<file path="config.mk">
export PLATFORM = ihp-sg13g2
export DESIGN_NAME = coherence_bus_ctrl
export DESIGN_NICKNAME = d
export VERILOG_FILES = /design/src/rtl/coherence_bus_pkg.sv /design/src/rtl/cpu_types_pkg.sv /design/src/rtl/rr_arbiter.sv /design/src/rtl/coherence_bus_ctrl.sv
export SDC_FILE = /design/constraint.sdc
export NUM_CORES = 1
export LEC_CHECK = 0
export BUFFER_PORTS_ARGS = -buffer_cell sg13g2_buf_2
export CELL_PAD_IN_SITES_DETAIL_PLACEMENT = 0
export CELL_PAD_IN_SITES_GLOBAL_PLACEMENT = 1
export CORE_AREA = 18 18 193 196
export CTS_BUF_LIST = sg13g2_buf_4 sg13g2_buf_8
export CTS_CLUSTER_DIAMETER = 100
export DETAILED_ROUTE_END_ITERATION = 10
export DIE_AREA = 0 0 211 214
export MAX_ROUTING_LAYER = Metal4
export PLACE_DENSITY = 0.85
export SYNTH_ARGS = -nofsm -noshare
export SYNTH_HDL_FRONTEND = slang
export SYNTH_SLANG_ARGS = --single-unit
</file>
<file path="constraint.sdc">
create_clock -name clk_i -period 1.5 [get_ports clk_i]
set_input_delay 0.15 -clock clk_i [delete_from_list [all_inputs] [get_ports clk_i]]
set_output_delay 0.15 -clock clk_i [all_outputs]
set_load 0.1 [all_outputs]
</file>
<file path="src/rtl/coherence_bus_pkg.sv">
// Types and helpers for the N-core coherence bus controller.
package coherence_bus_pkg;
  localparam int MAX_CPUS = 8;
  localparam int IDX_W    = 3;

  typedef enum logic [2:0] {
    IDLE, IFETCH, WB, SNOOP, SNOOP_RSP, C2C, MEMLD, INV
  } bus_state_t;

  // First set bit of vec at or after ptr, wrapping; bits above the core count must be zero.
  function automatic logic [IDX_W-1:0] rr_next(input logic [IDX_W-1:0] ptr,
                                               input logic [MAX_CPUS-1:0] vec);
    logic [IDX_W-1:0] idx;
    rr_next = ptr;
    for (int k = MAX_CPUS - 1; k >= 0; k--) begin
      idx = ptr + IDX_W'(k);
      if (vec[idx]) rr_next = idx;
    end
  endfunction
endpackage

</file>
<file path="src/rtl/cpu_types_pkg.sv">
// Shared CPU/RAM types: the machine word and the RAM handshake state.
package cpu_types_pkg;
  typedef logic [31:0] word_t;
  typedef enum logic [1:0] {FREE, BUSY, ACCESS, ERROR} ramstate_t;
endpackage

</file>
<file path="src/rtl/rr_arbiter.sv">
// Round-robin arbiter: picks the first requester at or after the pointer.
module rr_arbiter
  import coherence_bus_pkg::*;
#(
  parameter int N = 2
) (
  input  logic [N-1:0]         req_i,
  input  logic [$clog2(N)-1:0] ptr_i,
  output logic [N-1:0]         gnt_o,
  output logic [$clog2(N)-1:0] idx_o,
  output logic                 valid_o
);
  logic [MAX_CPUS-1:0] vec;
  logic [IDX_W-1:0]    sel;

  always_comb begin
    vec          = '0;
    vec[N-1:0]   = req_i;
    sel          = rr_next(IDX_W'(ptr_i), vec);
    idx_o        = sel[$clog2(N)-1:0];
    valid_o      = |req_i;
    gnt_o        = '0;
    if (valid_o) gnt_o[idx_o] = 1'b1;
  end
endmodule

</file>
<file path="src/rtl/coherence_bus_ctrl.sv">
// N-core coherent bus controller: arbitrates fetches, reads, writebacks and
// invalidations onto one RAM port, with snooping and cache-to-cache supply.
module coherence_bus_ctrl
  import cpu_types_pkg::*;
  import coherence_bus_pkg::*;
#(
  parameter int CPUS     = 2,
  parameter int BLKWORDS = 2
) (
  input  logic            clk_i,
  input  logic            rst_i,
  input  logic [CPUS-1:0] iREN_i,
  input  word_t           iaddr_i [CPUS],
  output logic [CPUS-1:0] iwait_o,
  output word_t           iload_o [CPUS],
  input  logic [CPUS-1:0] dREN_i,
  input  logic [CPUS-1:0] dWEN_i,
  input  word_t           daddr_i [CPUS],
  input  word_t           dstore_i [CPUS],
  output logic [CPUS-1:0] dwait_o,
  output word_t           dload_o [CPUS],
  input  logic [CPUS-1:0] cctrans_i,
  input  logic [CPUS-1:0] ccwrite_i,
  output logic [CPUS-1:0] ccwait_o,
  output logic [CPUS-1:0] ccinv_o,
  output word_t           ccsnoopaddr_o [CPUS],
  input  word_t           ramload_i,
  input  ramstate_t       ramstate_i,
  output word_t           ramaddr_o,
  output word_t           ramstore_o,
  output logic            ramREN_o,
  output logic            ramWEN_o
);
  localparam int IW = $clog2(CPUS);
  localparam int WW = $clog2(BLKWORDS) + 1;
  localparam logic [IW-1:0] LAST_CPU = IW'(CPUS - 1);
  localparam logic [WW-1:0] BLK_CNT  = WW'(BLKWORDS);

  bus_state_t      state_q, state_d;
  logic [IW-1:0]   req_q, req_d, owner_q, owner_d;
  logic [IW-1:0]   dptr_q, dptr_d, iptr_q, iptr_d;
  logic [WW-1:0]   wcnt_q, wcnt_d, wnext;

  logic [CPUS-1:0] dreq, dgnt, ignt, others;
  logic [IW-1:0]   didx, iidx, ownSel;
  logic            dvalid, ivalid, ownFound, access, wordDone;

  assign dreq   = dREN_i | dWEN_i | (cctrans_i & ccwrite_i);
  assign others = ~(CPUS'(1) << req_q);
  assign access = (ramstate_i == ACCESS);
  assign wnext  = wcnt_q + 1'b1;

  rr_arbiter #(.N(CPUS)) u_darb (
    .req_i(dreq), .ptr_i(dptr_q), .gnt_o(dgnt), .idx_o(didx), .valid_o(dvalid)
  );

  rr_arbiter #(.N(CPUS)) u_iarb (
    .req_i(iREN_i), .ptr_i(iptr_q), .gnt_o(ignt), .idx_o(iidx), .valid_o(ivalid)
  );

  // Lowest-numbered snooper reporting a Modified copy supplies the block.
  always_comb begin
    ownFound = 1'b0;
    ownSel   = '0;
    for (int j = CPUS - 1; j >= 0; j--) begin
      if (others[j] && cctrans_i[j] && ccwrite_i[j]) begin
        ownFound = 1'b1;
        ownSel   = IW'(j);
      end
    end
  end

  always_ff @(posedge clk_i or posedge rst_i) begin
    if (rst_i) begin
      state_q <= IDLE;
      req_q   <= '0;
      owner_q <= '0;
      dptr_q  <= '0;
      iptr_q  <= '0;
      wcnt_q  <= '0;
    end else begin
      state_q <= state_d;
      req_q   <= req_d;
      owner_q <= owner_d;
      dptr_q  <= dptr_d;
      iptr_q  <= iptr_d;
      wcnt_q  <= wcnt_d;
    end
  end

  always_comb begin
    state_d    = state_q;
    req_d      = req_q;
    owner_d    = owner_q;
    dptr_d     = dptr_q;
    iptr_d     = iptr_q;
    wcnt_d     = wcnt_q;
    wordDone   = 1'b0;
    iwait_o    = '1;
    dwait_o    = '1;
    ccwait_o   = '0;
    ccinv_o    = '0;
    ramaddr_o  = '0;
    ramstore_o = '0;
    ramREN_o   = 1'b0;
    ramWEN_o   = 1'b0;
    for (int j = 0; j < CPUS; j++) begin
      iload_o[j]       = '0;
      dload_o[j]       = '0;
      ccsnoopaddr_o[j] = '0;
    end

    // ERROR and BUSY fall through without ACCESS, so the state and command simply repeat.
    case (state_q)
      IDLE: begin
        if (dvalid) begin
          req_d  = didx;
          dptr_d = (didx == LAST_CPU) ? '0 : didx + 1'b1;
          if (|(dWEN_i & dgnt))      state_d = WB;
          else if (|(dREN_i & dgnt)) state_d = SNOOP;
          else                       state_d = INV;
        end else if (ivalid && (iREN_i & ignt) != '0) begin
          req_d   = iidx;
          iptr_d  = (iidx == LAST_CPU) ? '0 : iidx + 1'b1;
          state_d = IFETCH;
        end
      end
      IFETCH: begin
        ramREN_o  = 1'b1;
        ramaddr_o = iaddr_i[req_q];
        if (access) begin
          iwait_o[req_q] = 1'b0;
          iload_o[req_q] = ramload_i;
          state_d        = IDLE;
        end
      end
      WB: begin
        ramWEN_o   = 1'b1;
        ramaddr_o  = daddr_i[req_q];
        ramstore_o = dstore_i[req_q];
        if (access) begin
          dwait_o[req_q] = 1'b0;
          wordDone       = 1'b1;
        end
      end
      SNOOP, SNOOP_RSP: begin
        ccwait_o = others;
        ccinv_o  = others & {CPUS{ccwrite_i[req_q]}};
        for (int j = 0; j < CPUS; j++) begin
          if (others[j]) ccsnoopaddr_o[j] = daddr_i[req_q];
        end
        if (state_q == SNOOP) begin
          state_d = SNOOP_RSP;
        end else if (ownFound) begin
          owner_d = ownSel;
          state_d = C2C;
        end else begin
          state_d = MEMLD;
        end
      end
      C2C: begin
        dload_o[req_q]    = dstore_i[owner_q];
        ramWEN_o          = 1'b1;
        ramaddr_o         = daddr_i[owner_q];
        ramstore_o        = dstore_i[owner_q];
        ccwait_o[owner_q] = 1'b1;
        ccinv_o           = others & {CPUS{ccwrite_i[req_q]}};
        if (access) begin
          dwait_o[req_q]   = 1'b0;
          dwait_o[owner_q] = 1'b0;
          wordDone         = 1'b1;
        end
      end
      MEMLD: begin
        ramREN_o  = 1'b1;
        ramaddr_o = daddr_i[req_q];
        ccinv_o   = others & {CPUS{ccwrite_i[req_q]}};
        if (access) begin
          dload_o[req_q] = ramload_i;
          dwait_o[req_q] = 1'b0;
          wordDone       = 1'b1;
        end
      end
      INV: begin
        ccinv_o        = others;
        dwait_o[req_q] = 1'b0;
        state_d        = IDLE;
      end
      default: state_d = IDLE;
    endcase

    if (wordDone) begin
      if (wnext == BLK_CNT) begin
        wcnt_d  = '0;
        state_d = IDLE;
      end else begin
        wcnt_d = wnext;
      end
    end
  end
endmodule

</file>
[After elaboration in Yosys (flattened, before gate mapping)]
Cells that the tools add are included.
Cells by class
  $add $sub $neg: 17
  $lt $le $gt $ge: 27
  eq/ne operators: 9
  shift-type cells: 1
  muxes and demuxes: 113
  bitwise gates (word level): 17
  reduce and logical (&&, ||, !) cells: 27
Operator list (count)
  32-bit two-way mux: 18
  64-bit two-way mux: 3
  64-bit bitwise AND: 2
  64-bit one-hot mux with 2 select lines: 1
  32-bit one-hot mux with 3 select lines: 1
  32-bit one-hot mux with 2 select lines: 1
  1-bit two-way mux: 51
  3-bit by 4-bit < comparator with 1-bit output (second input constant): 12
  1-bit binary-select mux with 3-bit select: 14
  32-bit demux with 1-bit select: 1
  3-bit two-way mux: 7
  2-bit two-way mux: 8
  2-bit OR reduction: 8
  1-bit by 2-bit adder with 3-bit output (second input constant): 4
  1-bit by 3-bit adder with 3-bit output (second input constant): 4
  2-bit bitwise AND: 6
  3-bit == test (second input constant): 4
  3-bit one-hot mux with 4 select lines: 1
  1-bit logical AND: 10
  1-bit by 2-bit < comparator with 1-bit output (second input constant): 4
  1-bit by 4-bit < comparator with 1-bit output (second input constant): 2
  2-bit by 4-bit < comparator with 1-bit output (second input constant): 2
  2-bit one-hot mux with 2 select lines: 2
  2-bit by 1-bit adder with 3-bit output (second input constant): 2
  other kinds (23): 43
Word-level totals
  flip-flop bits (word level): 9
  bits of input ports: 238
  logic and storage cells: 217

[Depth between registers and ports, before layout]
Gate-level depths: netlist of run 1.
  word-level depth: 25
  mapped depth: 9

[Cells and area by module]
A second synthesis of run 1 with hierarchy kept.
Unflattened totals
  cells, all modules: 769
  area total of the unflattened synthesis: 7717.0 sq um
Modules (own cells, without submodules)
  coherence_bus_ctrl: instances 1, cells each 754, area each 7582.8 sq um, sequential area each 440.9 sq um
  rr_arbiter (u_iarb): instances 1, cells each 8, area each 74.4 sq um, sequential area each 0.0 sq um
  rr_arbiter (u_darb): instances 1, cells each 7, area each 59.9 sq um, sequential area each 0.0 sq um

[Least setup slack after synthesis of run 1]
OpenSTA, ideal clock, no wires.
  path kind: reg2out
  start: register state_q[2]
  end: output dload_o[26] (netlist bit)
  arrival: 1473 ps
  required time: 1350 ps
  path slack: -123 ps
  cell stages (with the launch flop): 9
  cell sequence: dfrbpq_1 buf_8 nand3b_1 nor2_2 buf_8 buf_8 a22oi_1 and2_1 nor2_1
RTL lines
  from (decl): RTL line coherence_bus_ctrl.sv:39  | bus_state_t state_q, state_d;
  from (signal assigned): RTL line coherence_bus_ctrl.sv:82  | state_q <= state_d;
  to (decl): RTL line coherence_bus_ctrl.sv:21  | output word_t dload_o [CPUS],

[Worst setup path in the final report of run 1]
  start: register state_q[0]
  end: output ramaddr_o[1]
On the way
  cells in the longest elaborated chain, start to end: 3
RTL lines
  3-bit == test / 3-bit by 2-bit == test with 1-bit output (equally long branches): RTL line coherence_bus_ctrl.sv:114  | case (state_q)
  2-bit OR reduction (no source line)
  32-bit one-hot mux with 3 select lines (*): RTL line coherence_bus_ctrl.sv:114
  to (decl): RTL line coherence_bus_ctrl.sv:29  | output word_t ramaddr_o,
Mark *: on every way between the ends. The rest lies on a longest branch, timed or not.

==> run_summary.xml, run 1 <==
<?xml version="1.0" encoding="UTF-8"?>
<metrics>
  <group name="worst_hold_path">
    <metric name="holdCritPathClass" unit="">input port to asynchronous set/reset pin</metric>
  </group>
  <group name="yosys">
    <metric name="top_cell_types_by_occurrence_after_synthesis" unit="">and2_1, o21ai_1, a21oi_1</metric>
    <metric name="yosys_most_used_dff" unit="">dfrbpq_1</metric>
    <metric name="mappedNetlistNets" unit="">934</metric>
    <metric name="yosys.area_share.xor_xnor" unit="%">0.403</metric>
    <metric name="post_synth_instance_area" unit="µm²">7200</metric>
    <metric name="synth-seq-area-share" unit="%">6.12</metric>
    <metric name="synthCells" unit="">696</metric>
    <metric name="ys_top_cells_by_area" unit="">and2_1, o21ai_1, a22oi_1</metric>
    <metric name="synth-compound-area-share" unit="%">30.7</metric>
    <metric name="synth.top_cell.area_share" unit="%">29.1</metric>
    <metric name="synth-seq-cells" unit="">9</metric>
    <metric name="yosysMostFrequentCell" unit="">and2_1</metric>
    <metric name="synthMuxAreaShare" unit="%">0.252</metric>
    <metric name="yosysTopAreaCell" unit="">and2_1</metric>
    <metric name="syn_area_per_cell" unit="µm²">10.3</metric>
    <metric name="synth_warnings" unit="">1</metric>
    <metric name="synth_cell_types" unit="">32</metric>
    <metric name="synthSimpleGateAreaFrac" unit="%">46.3</metric>
    <metric name="largest_family_of_logic_cells_by_synthesized_area" unit="">simple AND/OR/NAND/NOR gates</metric>
  </group>
  <group name="floorplanning">
    <metric name="floorplan.io_pins" unit="">504</metric>
    <metric name="die_outline_height" unit="µm">214</metric>
    <metric name="number_of_core_rows" unit="">46</metric>
    <metric name="dieWidth" unit="µm">211</metric>
    <metric name="die_area" unit="µm²">45200</metric>
    <metric name="core_region_area" unit="µm²">30400</metric>
    <metric name="tap_cells" unit="">0</metric>
    <metric name="initial_core_util" unit="%">23.7</metric>
  </group>
  <group name="clock_tree">
    <metric name="clk_root_buffer_cell" unit="">buf_8</metric>
    <metric name="path_clk_slew" unit="ns">0.03</metric>
    <metric name="cts-hold-fix-buffers" unit="">0</metric>
    <metric name="tritoncts" unit="">built</metric>
    <metric name="clock_sink_count" unit="">9</metric>
    <metric name="longest_clk_path_bufs" unit="">2</metric>
    <metric name="insertion_delay" unit="ns">0.12</metric>
    <metric name="cts-htree-levels" unit="">1</metric>
    <metric name="cts_buffers" unit="">3</metric>
  </group>
  <group name="drt">
    <metric name="totalWireLength" unit="µm">52300</metric>
    <metric name="final_antenna_net_count" unit="">0</metric>
    <metric name="routed-wl-metal4" unit="µm">3550</metric>
    <metric name="detail_route.wirelength.metal2" unit="µm">26800</metric>
    <metric name="post_drt_via_cell_ratio" unit="">6.30</metric>
    <metric name="metal3RoutedLength" unit="µm">21900</metric>
    <metric name="routed_wire_length_per_instance" unit="µm">40.8</metric>
    <metric name="route.detailed.drc" unit="">0</metric>
    <metric name="first_pass_iters" unit="">5</metric>
    <metric name="drt_iter0_markers" unit="">707</metric>
    <metric name="vias" unit="">8071</metric>
  </group>
  <group name="sta">
    <metric name="timing.clock.skew" unit="ns">0.00239</metric>
    <metric name="max_slew_violation_total_from_the_final_report" unit="">0</metric>
    <metric name="final_critical_path_setup_slack" unit="ns">-0.0675</metric>
    <metric name="finalHoldViolations" unit="">0</metric>
    <metric name="finalHoldWorstSlack" unit="ns">0.240</metric>
    <metric name="fanout_violations" unit="">0</metric>
    <metric name="max_slew.worst_pin.slew" unit="ns">0.383</metric>
    <metric name="achievable-frequency" unit="MHz">638</metric>
    <metric name="slew-limit-headroom" unit="%">84.7</metric>
    <metric name="setup-violations-final" unit="">31</metric>
    <metric name="layout_worst_path_cycle_share" unit="%">104</metric>
    <metric name="fin_crit" unit="ns">1.57</metric>
    <metric name="rsz0062_at_grt" unit="">yes</metric>
  </group>
  <group name="placed_design">
    <metric name="port_buffers" unit="">503</metric>
    <metric name="dp_cells" unit="">1259</metric>
    <metric name="dp.final_hpwl" unit="µm">44500</metric>
    <metric name="globalplace.congestion" unit="">0.760</metric>
  </group>
  <group name="global_routing">
    <metric name="maximum_number_of_pins_on_one_net_before_global_route_repair" unit="">9</metric>
    <metric name="grt_antenna_before_repair" unit="">0</metric>
    <metric name="globalRouteOverflowTotal" unit="">0</metric>
    <metric name="grt_pass1_vias" unit="">7704</metric>
    <metric name="grt_first_pass_wirelength" unit="µm">70500</metric>
    <metric name="grt.total_usage" unit="%">19.9</metric>
  </group>
  <group name="power">
    <metric name="worst_voltage_drop_across_the_vdd_grid" unit="µV">9980</metric>
    <metric name="cellInternalPower" unit="µW">7410</metric>
    <metric name="total_switching_power" unit="µW">8580</metric>
    <metric name="comb_power_share" unit="%">95.5</metric>
    <metric name="clockPowerShare" unit="%">1.3</metric>
    <metric name="powerDensity" unit="nW/µm²">716</metric>
    <metric name="netSwitchingFraction" unit="%">53.7</metric>
    <metric name="power.share.sequential" unit="%">3.2</metric>
    <metric name="power.total" unit="µW">16000</metric>
    <metric name="power_leakage" unit="µW">0.974</metric>
  </group>
  <group name="cells_and_area">
    <metric name="syn2layout_area_growth" unit="%">210</metric>
    <metric name="utilization" unit="%">73.5</metric>
    <metric name="fin_nets" unit="">1521</metric>
    <metric name="num_antenna_cells" unit="">0</metric>
    <metric name="stdcell_count" unit="">1282</metric>
    <metric name="layout-drive-gt1-share" unit="%">52.4</metric>
  </group>
  <group name="setup_path">
    <metric name="crit_path_start_kind" unit="">flop</metric>
    <metric name="setup.worst_path.class" unit="">flop to primary output</metric>
    <metric name="arrival" unit="ns">1.42</metric>
    <metric name="critical_path.endpoint_type" unit="">primary output</metric>
    <metric name="required" unit="ns">1.35</metric>
    <metric name="rr_endpoint" unit="">iptr_q</metric>
    <metric name="reg2regPathDepth" unit="">7</metric>
    <metric name="r2r_setup_slack" unit="ns">0.29</metric>
    <metric name="path_max_fanout" unit="">8</metric>
    <metric name="regToRegStartpoint" unit="">state_q[2]</metric>
  </group>
  <group name="flow_run">
    <metric name="cap_viol_max_count" unit="">0</metric>
  </group>
  <group name="run_status">
    <metric name="run_status" unit="">complete, but fails checks</metric>
    <metric name="violations" unit="">setup timing</metric>
  </group>
</metrics>
logic make-up after synthesis:
logic type,Yosys count
buffers and inverters,85
and+or+nand+nor,371
muxes,1
AOI/OAI and AO/OA,228
DFF,9
xor gates and xnor gates,2
registers in the layout, indices dropped and copies added (netlist names):
register  cells
state_q       3
owner_q       1
dptr_q        1
req_q         1
wcnt_q        2
iptr_q        1
through the flow:
step / setup TNS [ns] / setup slack [ns] / instance area [µm²]
floorplan: -9.39 / -0.122 / 7330
global placement: 0 / 0.0231 / 21600
detailed placement: -0.370 / -0.0572 / 21600
CTS: -0.0641 / -0.0282 / 22100
global route: -11.00 / -0.155 / 22300
finish: -0.683 / -0.0675 / 22300
what timing repair did:
item | in CTS | in global routing
hold endpoints to repair | 0 | 0
gates resized for setup | 79 | 46
setup buffers | 9 | 10
cloned | 0 | 0
endpoints found under the setup margin | 147 | 201
pin swaps | 18 | 22
final cells by class:
cell class / instances / area [µm²]
Clock buffer: 3 / 70.8
Sequential cell: 9 / 445
Timing Repair Buffer: 658 / 15900
Inverter: 9 / 50.8
Fill cell: 1163 / 8040
Clock inverter: 1 / 5.44
Multi-Input combinational cell: 602 / 5850
placed cells by master, fill, tap and decap left out, drive strengths merged:
cell type,synthesis,final
nor4,1,1
nand4,33,33
nand3,1,1
and2,231,231
a22oi,68,68
a21o,4,4
inv,9,10
xnor2,1,1
mux2,1,1
buf,76,661
a21oi,74,74
o21ai,82,82
nor2b,5,5
nor2,72,72
nor3,4,4
nand3b,4,4
dfrbpq,9,9
nand2,11,11
and3,2,2
xor2,1,1
or2,3,3
nand2b,4,4
layer usage:
layer	part of all wire [%]	vias up	GRT usage, %
Metal1	-	3573	-
Metal2	51	4008	37.5
Metal3	42	490	21.2
Metal4	6.8	0	0.677
Metal5	0	-	-
worst max-delay path, stage by stage, from the launching register on:
cell      delay (ns)
dfrbpq_2        0.21
nand3b_1        0.10
buf_4           0.10
nor2_2          0.07
buf_1           0.10
a21o_2          0.17
buf_8           0.13
buf_1           0.07
a22oi_1         0.07
o21ai_1         0.12
buf_16          0.15
worst max-delay path by stage:
stage                from              to  slack [ns]
3_3_place_gp        req_q  ramstore_o[22]        0.02
6_report       state_q[0]    ramaddr_o[1]       -0.07
3_5_place_dp   state_q[1]   ramaddr_o[22]       -0.06
2_1_floorplan  state_q[2]     dload_o[26]       -0.12
4_1_cts        state_q[1]  ramstore_o[29]       -0.03
5_1_grt        state_q[0]    ramaddr_o[6]       -0.16
power by group through the flow:
stage | sequential (µW) | combinational [µW] | clock [µW]
after floorplan | 491 | 7450 | 0
after global placement | 508 | 14400 | 0
after detailed placement | 513 | 14600 | 0
after CTS | 512 | 14900 | 216
after global routing | 523 | 15700 | 223
final | 514 | 15300 | 213
No activity file was read; power rests on OpenSTA's default activity.
==> run 2, diff against run 1 <==
CORE_AREA = 18 18 202 187   (was 18 18 193 196)
DIE_AREA = 0 0 220 205   (was 0 0 211 214)
==> run_summary.xml, run 2 (synthesized netlist as in run 1, its figures left out) <==
<?xml version="1.0" encoding="UTF-8"?>
<metrics>
  <group name="run_status">
    <metric name="run_status" unit="">complete, but fails checks</metric>
    <metric name="violations" unit="">setup timing</metric>
  </group>
  <group name="setup_path">
    <metric name="worstSetupEndpoint" unit="">ramaddr_o[20]</metric>
    <metric name="crit_path_start_kind" unit="">flop</metric>
    <metric name="path_max_fanout" unit="">8</metric>
    <metric name="required" unit="ns">1.35</metric>
    <metric name="r2r_setup_slack" unit="ns">0.37</metric>
    <metric name="arrival" unit="ns">1.41</metric>
    <metric name="setup.worst_path.start" unit="">state_q[1]</metric>
    <metric name="regToRegStartpoint" unit="">state_q[1]</metric>
    <metric name="reg2regPathDepth" unit="">6</metric>
    <metric name="rr_endpoint" unit="">state_q[0]</metric>
    <metric name="critical_path.endpoint_type" unit="">primary output</metric>
    <metric name="setup.worst_path.class" unit="">flop to primary output</metric>
  </group>
  <group name="global_routing">
    <metric name="grt-busiest-layer" unit="">Metal2</metric>
    <metric name="grt_first_pass_wirelength" unit="µm">69800</metric>
    <metric name="globalRouteOverflowTotal" unit="">0</metric>
    <metric name="globalRoutemetal3Util" unit="%">20.9</metric>
    <metric name="grt_antenna_before_repair" unit="">0</metric>
    <metric name="grt.metal4_usage" unit="%">0.635</metric>
    <metric name="grt_pass1_vias" unit="">7677</metric>
    <metric name="metal2_usage" unit="%">36.4</metric>
    <metric name="maximum_number_of_pins_on_one_net_before_global_route_repair" unit="">9</metric>
    <metric name="grt.total_usage" unit="%">19.4</metric>
  </group>
  <group name="cells_and_area">
    <metric name="num_antenna_cells" unit="">0</metric>
    <metric name="largest_register_ff_count" unit="">3</metric>
    <metric name="fin_nets" unit="">1534</metric>
    <metric name="syn2layout_area_growth" unit="%">218</metric>
    <metric name="multiInputGateArea" unit="µm²">5970</metric>
    <metric name="utilization" unit="%">75.2</metric>
    <metric name="layout-drive-gt1-share" unit="%">58.8</metric>
    <metric name="largestRegisters" unit="">state_q (3), wcnt_q (2)</metric>
    <metric name="nFillCells" unit="">1136</metric>
    <metric name="layout_common_cells" unit="">buf_2, buf_16, and2_1</metric>
    <metric name="area.sequential" unit="µm²">445</metric>
    <metric name="layout.cells.most_common" unit="">buf_2</metric>
    <metric name="most_flops_register" unit="">state_q</metric>
    <metric name="post_route_cell_area" unit="µm²">22900</metric>
  </group>
  <group name="floorplanning">
    <metric name="number_of_core_rows" unit="">44</metric>
    <metric name="tap_cells" unit="">0</metric>
    <metric name="die_outline_height" unit="µm">205</metric>
    <metric name="dieWidth" unit="µm">220</metric>
    <metric name="die_area" unit="µm²">45100</metric>
    <metric name="floorplan.io_pins" unit="">504</metric>
    <metric name="initial_core_util" unit="%">23.6</metric>
    <metric name="core_region_area" unit="µm²">30500</metric>
  </group>
  <group name="sta">
    <metric name="achievable-frequency" unit="MHz">642</metric>
    <metric name="timing.clock.skew" unit="ns">0.00113</metric>
    <metric name="setup-violations-final" unit="">23</metric>
    <metric name="rsz0062_at_grt" unit="">yes</metric>
    <metric name="finalHoldViolations" unit="">0</metric>
    <metric name="max_slew.worst_pin.slew" unit="ns">0.388</metric>
    <metric name="final_critical_path_setup_slack" unit="ns">-0.0581</metric>
    <metric name="fin_crit" unit="ns">1.56</metric>
    <metric name="fanout_violations" unit="">0</metric>
    <metric name="layout_worst_path_cycle_share" unit="%">104</metric>
    <metric name="max_slew_violation_total_from_the_final_report" unit="">0</metric>
    <metric name="slew-limit-headroom" unit="%">84.5</metric>
  </group>
  <group name="drt">
    <metric name="final_antenna_net_count" unit="">0</metric>
    <metric name="totalWireLength" unit="µm">52000</metric>
    <metric name="routed_wire_length_per_instance" unit="µm">40.1</metric>
    <metric name="post_drt_via_cell_ratio" unit="">6.03</metric>
    <metric name="drt_iter0_markers" unit="">608</metric>
    <metric name="first_pass_iters" unit="">4</metric>
    <metric name="vias" unit="">7813</metric>
    <metric name="route.detailed.drc" unit="">0</metric>
  </group>
  <group name="flow_run">
    <metric name="cap_viol_max_count" unit="">0</metric>
  </group>
  <group name="placed_design">
    <metric name="port_buffers" unit="">503</metric>
    <metric name="dp.final_hpwl" unit="µm">44300</metric>
    <metric name="post_placement_cell_area" unit="µm²">21400</metric>
    <metric name="globalplace.congestion" unit="">0.748</metric>
  </group>
  <group name="clock_tree">
    <metric name="cts-htree-levels" unit="">1</metric>
    <metric name="longest_clk_path_bufs" unit="">2</metric>
    <metric name="path_clk_slew" unit="ns">0.02</metric>
    <metric name="insertion_delay" unit="ns">0.12</metric>
    <metric name="tritoncts" unit="">built</metric>
    <metric name="clock_sink_count" unit="">9</metric>
    <metric name="cts_buffers" unit="">3</metric>
    <metric name="clk_root_buffer_cell" unit="">buf_8</metric>
  </group>
  <group name="power">
    <metric name="power_leakage" unit="µW">0.964</metric>
    <metric name="powerDensity" unit="nW/µm²">704</metric>
    <metric name="worst_voltage_drop_across_the_vdd_grid" unit="µV">18400</metric>
  </group>
  <group name="worst_hold_path">
    <metric name="holdCritPathClass" unit="">input port to asynchronous set/reset pin</metric>
  </group>
</metrics>
[run 2: cell count changes in the layout (fill, tap and decap cells not counted), moves of 4 or more]
cell	delta
nor2_2	+4
and2_1	-56
buf_8	+13
nor2_1	-4
buf_16	+4
and2_2	+56
buf_2	+14
buf_1	-13
buf_4	-5
[run 2: worst min-delay path by stage]
| stage | start | endpoint | slack (ns) | cells after the start |
|---|---|---|---|---|
| CTS | rst_i | iptr_q | 0.24 | 2 |
| global placement | wcnt_q[1] | wcnt_q[1] | 0.27 | 1 |
| finish | rst_i | iptr_q | 0.25 | 2 |
| detailed placement | wcnt_q[1] | wcnt_q[1] | 0.28 | 1 |
| global route | rst_i | iptr_q | 0.25 | 2 |
| floorplan | wcnt_q[1] | wcnt_q[1] | 0.26 | 1 |
[run 2: report_power, final]
part / internal [µW] / switching, µW / total, µW
sequential: 455 / 64.0 / 519
combinational: 6930 / 8480 / 15400
clock: 149 / 63.3 / 213
[run 2: final cells by class]
type	instances	area share, %
Clock buffer	3	0.309
Clock inverter	1	0.0237
Timing Repair Buffer	671	71.4
Inverter	9	0.245
Sequential cell	9	1.94
Multi-Input combinational cell	602	26.1
[run 2: stage by stage]
stage | hold WS (ns) | setup WS, ns | TNS (ns) | total power [µW] | cells
global placement | 0.275 | -0.000533 | -0.000533 | 14800 | 1249
global route | 0.245 | -0.134 | -6.28 | 16600 | 1295
detailed placement | 0.278 | -0.0506 | -0.0551 | 15000 | 1249
finish | 0.247 | -0.0581 | -0.577 | 16100 | 1295
CTS | 0.239 | -0.0510 | -0.538 | 15800 | 1267
floorplan | 0.263 | -0.122 | -9.39 | 7940 | 696
[run 2: what timing repair did]
item,4_1_cts,5_1_grt
hold buffers,0,0
resized for setup,113,143
setup buffers,14,30
pin swaps,21,89
endpoints found under the hold margin,0,0
setup endpoints to repair,211,228
[run 2: per-layer routing]
metal   part of all wire, %  vias up  wire, µm
Metal4                  5.5        0      2850
Metal1                    -     3596         -
Metal2                   53     3823     27700
Metal3                   41      394     21400
Metal5                    0        -         0
[run 2: critical path, stage by stage, from the launching register on]
cell,delay [ns]
dfrbpq_2,0.20
nand3b_1,0.18
nor2_2,0.11
buf_2,0.10
a21o_2,0.12
buf_2,0.12
buf_8,0.08
a22oi_1,0.09
o21ai_1,0.07
buf_2,0.12
buf_16,0.09
==> run 3, diff against run 2 <==
HOLD_SLACK_MARGIN = 0.03   (was default)
SKIP_LAST_GASP = 1   (was default)
SLEW_MARGIN = 20   (was default)
==> run_summary.xml, run 3 (synthesized netlist as in run 1, its figures left out) <==
<?xml version="1.0" encoding="UTF-8"?>
<metrics>
  <group name="power">
    <metric name="clockPowerShare" unit="%">1.3</metric>
    <metric name="powerDensity" unit="nW/µm²">715</metric>
    <metric name="netSwitchingFraction" unit="%">53.3</metric>
    <metric name="worst_voltage_drop_across_the_vdd_grid" unit="µV">18500</metric>
    <metric name="power_leakage" unit="µW">0.979</metric>
    <metric name="comb_power_share" unit="%">95.5</metric>
    <metric name="power.share.sequential" unit="%">3.2</metric>
    <metric name="total_switching_power" unit="µW">8570</metric>
    <metric name="cellInternalPower" unit="µW">7510</metric>
  </group>
  <group name="cells_and_area">
    <metric name="largestRegisters" unit="">state_q (3), wcnt_q (2)</metric>
    <metric name="fin_nets" unit="">1519</metric>
    <metric name="layout.cells.most_common" unit="">buf_2</metric>
    <metric name="post_route_cell_area" unit="µm²">22500</metric>
    <metric name="layout_common_cells" unit="">buf_2, buf_16, and2_1</metric>
    <metric name="syn2layout_area_growth" unit="%">212</metric>
    <metric name="most_flops_register" unit="">state_q</metric>
    <metric name="layout-drive-gt1-share" unit="%">57.4</metric>
    <metric name="largest_register_ff_count" unit="">3</metric>
    <metric name="num_antenna_cells" unit="">0</metric>
  </group>
  <group name="sta">
    <metric name="final_critical_path_setup_slack" unit="ns">-0.0403</metric>
    <metric name="max_slew.worst_pin.slew" unit="ns">0.376</metric>
    <metric name="fin_tns_setup" unit="ns">-0.173</metric>
    <metric name="rsz0062_at_grt" unit="">yes</metric>
    <metric name="slew-limit-headroom" unit="%">85.0</metric>
    <metric name="setup-violations-final" unit="">12</metric>
    <metric name="timing.clock.skew" unit="ns">0.00107</metric>
    <metric name="finalHoldWorstSlack" unit="ns">0.247</metric>
    <metric name="max_slew_violation_total_from_the_final_report" unit="">0</metric>
    <metric name="layout_worst_path_cycle_share" unit="%">103</metric>
    <metric name="achievable-frequency" unit="MHz">649</metric>
    <metric name="finalHoldViolations" unit="">0</metric>
    <metric name="fin_crit" unit="ns">1.54</metric>
    <metric name="fanout_violations" unit="">0</metric>
  </group>
  <group name="clock_tree">
    <metric name="cts_buffers" unit="">3</metric>
    <metric name="cts-htree-levels" unit="">1</metric>
    <metric name="clk_root_buffer_cell" unit="">buf_8</metric>
    <metric name="cts-hold-fix-buffers" unit="">0</metric>
    <metric name="clock_sink_count" unit="">9</metric>
    <metric name="longest_clk_path_bufs" unit="">2</metric>
    <metric name="path_clk_slew" unit="ns">0.02</metric>
    <metric name="insertion_delay" unit="ns">0.12</metric>
    <metric name="tritoncts" unit="">built</metric>
  </group>
  <group name="drt">
    <metric name="route.detailed.drc" unit="">0</metric>
    <metric name="totalWireLength" unit="µm">51200</metric>
    <metric name="first_pass_iters" unit="">4</metric>
    <metric name="vias" unit="">7735</metric>
    <metric name="post_drt_via_cell_ratio" unit="">6.04</metric>
    <metric name="drt_iter0_markers" unit="">601</metric>
    <metric name="routed_wire_length_per_instance" unit="µm">40.0</metric>
    <metric name="final_antenna_net_count" unit="">0</metric>
  </group>
  <group name="run_status">
    <metric name="run_status" unit="">complete, but fails checks</metric>
    <metric name="violations" unit="">setup timing</metric>
  </group>
  <group name="global_routing">
    <metric name="maximum_number_of_pins_on_one_net_before_global_route_repair" unit="">9</metric>
    <metric name="grt_antenna_before_repair" unit="">0</metric>
    <metric name="grt.total_usage" unit="%">19.5</metric>
    <metric name="grt_pass1_vias" unit="">7680</metric>
    <metric name="globalRouteOverflowTotal" unit="">0</metric>
    <metric name="grt_first_pass_wirelength" unit="µm">69800</metric>
  </group>
  <group name="floorplanning">
    <metric name="tap_cells" unit="">0</metric>
    <metric name="dieWidth" unit="µm">220</metric>
    <metric name="core_region_area" unit="µm²">30500</metric>
    <metric name="initial_core_util" unit="%">23.6</metric>
    <metric name="number_of_core_rows" unit="">44</metric>
    <metric name="floorplan.io_pins" unit="">504</metric>
    <metric name="die_area" unit="µm²">45100</metric>
    <metric name="die_outline_height" unit="µm">205</metric>
  </group>
  <group name="placed_design">
    <metric name="dp.final_hpwl" unit="µm">44300</metric>
    <metric name="globalplace.congestion" unit="">0.748</metric>
    <metric name="post_placement_cell_area" unit="µm²">21400</metric>
    <metric name="port_buffers" unit="">503</metric>
  </group>
  <group name="setup_path">
    <metric name="crit_buf_inv" unit="">3</metric>
    <metric name="arrival" unit="ns">1.39</metric>
    <metric name="critical_path.cell_chain" unit="">nand3b_1 -&gt; nor2_2 -&gt; buf_2 -&gt; a21o_2 -&gt; buf_4 -&gt; a22oi_1 -&gt; o21ai_1 -&gt; buf_16</metric>
    <metric name="setup.worst_path.start" unit="">state_q[1]</metric>
    <metric name="required" unit="ns">1.35</metric>
    <metric name="crit_path_start_kind" unit="">flop</metric>
    <metric name="setup.worst_path.class" unit="">flop to primary output</metric>
    <metric name="critical-path-max-stage-delay" unit="ns">0.19</metric>
    <metric name="critical_path.endpoint_type" unit="">primary output</metric>
    <metric name="regToRegStartpoint" unit="">state_q[2]</metric>
    <metric name="cp_max_delay_cell" unit="">dfrbpq_2</metric>
    <metric name="path_max_fanout" unit="">8</metric>
    <metric name="critical_path.top_delay_family" unit="">buffers and inverters</metric>
  </group>
  <group name="flow_run">
    <metric name="cap_viol_max_count" unit="">0</metric>
  </group>
  <group name="worst_hold_path">
    <metric name="holdCritPathClass" unit="">input port to asynchronous set/reset pin</metric>
  </group>
</metrics>
-- run 3: final cells by class --
cell class              count  area (µm²)
clock buffers               3        70.8
flip-flops and latches      9         445
inverters                   9        56.2
repair buffers            656       16000
multi-input cells         602        5930
clock inverters             1        5.44
fillers                  1163        7990
-- run 3: worst paths after layout --
path	end	slack (ns)	cells past startpoint
max in group asynchronous	state_q[2]	0.97	3
worst max register to register	iptr_q	0.38	6
worst max-delay path	ramaddr_o[17]	-0.04	8
worst min register to register	wcnt_q[1]	0.28	1
min in group clk_i	iptr_q	0.25	3
worst min-delay path	iptr_q	0.25	2
-- run 3: routing by layer --
metal   global-route usage [%]  vias to the layer above  wire length [µm]
Metal5                       -                        -                 0
Metal4                   0.566                        0              3300
Metal3                    20.9                      418             21000
Metal2                    36.6                     3748             26900
Metal1                       -                     3569                 -
-- run 3: power by group through the flow --
stage	Sequential, µW	Combinational [µW]	Clock [µW]
global placement	511	14300	0
global route	528	15800	223
CTS	515	15100	216
detailed placement	516	14500	0
floorplan	491	7450	0
finish	518	15400	213
-- run 3: stage by stage --
stage	total power, µW	util (%)	std cells	setup WS, ns
detailed placement	15000	70.3	1249	-0.0506
floorplan	7940	-	696	-0.122
global route	16500	73.8	1280	-0.125
CTS	15800	72.3	1267	-0.0510
finish	16100	73.8	1280	-0.0403
global placement	14800	70.3	1249	-0.000533
-- run 3: repair_timing --
action	4_1_cts	5_1_grt
setup buffers	14	15
pin swaps	20	52
gates resized for setup	112	97
gates cloned	0	0
setup endpoints to repair	211	228
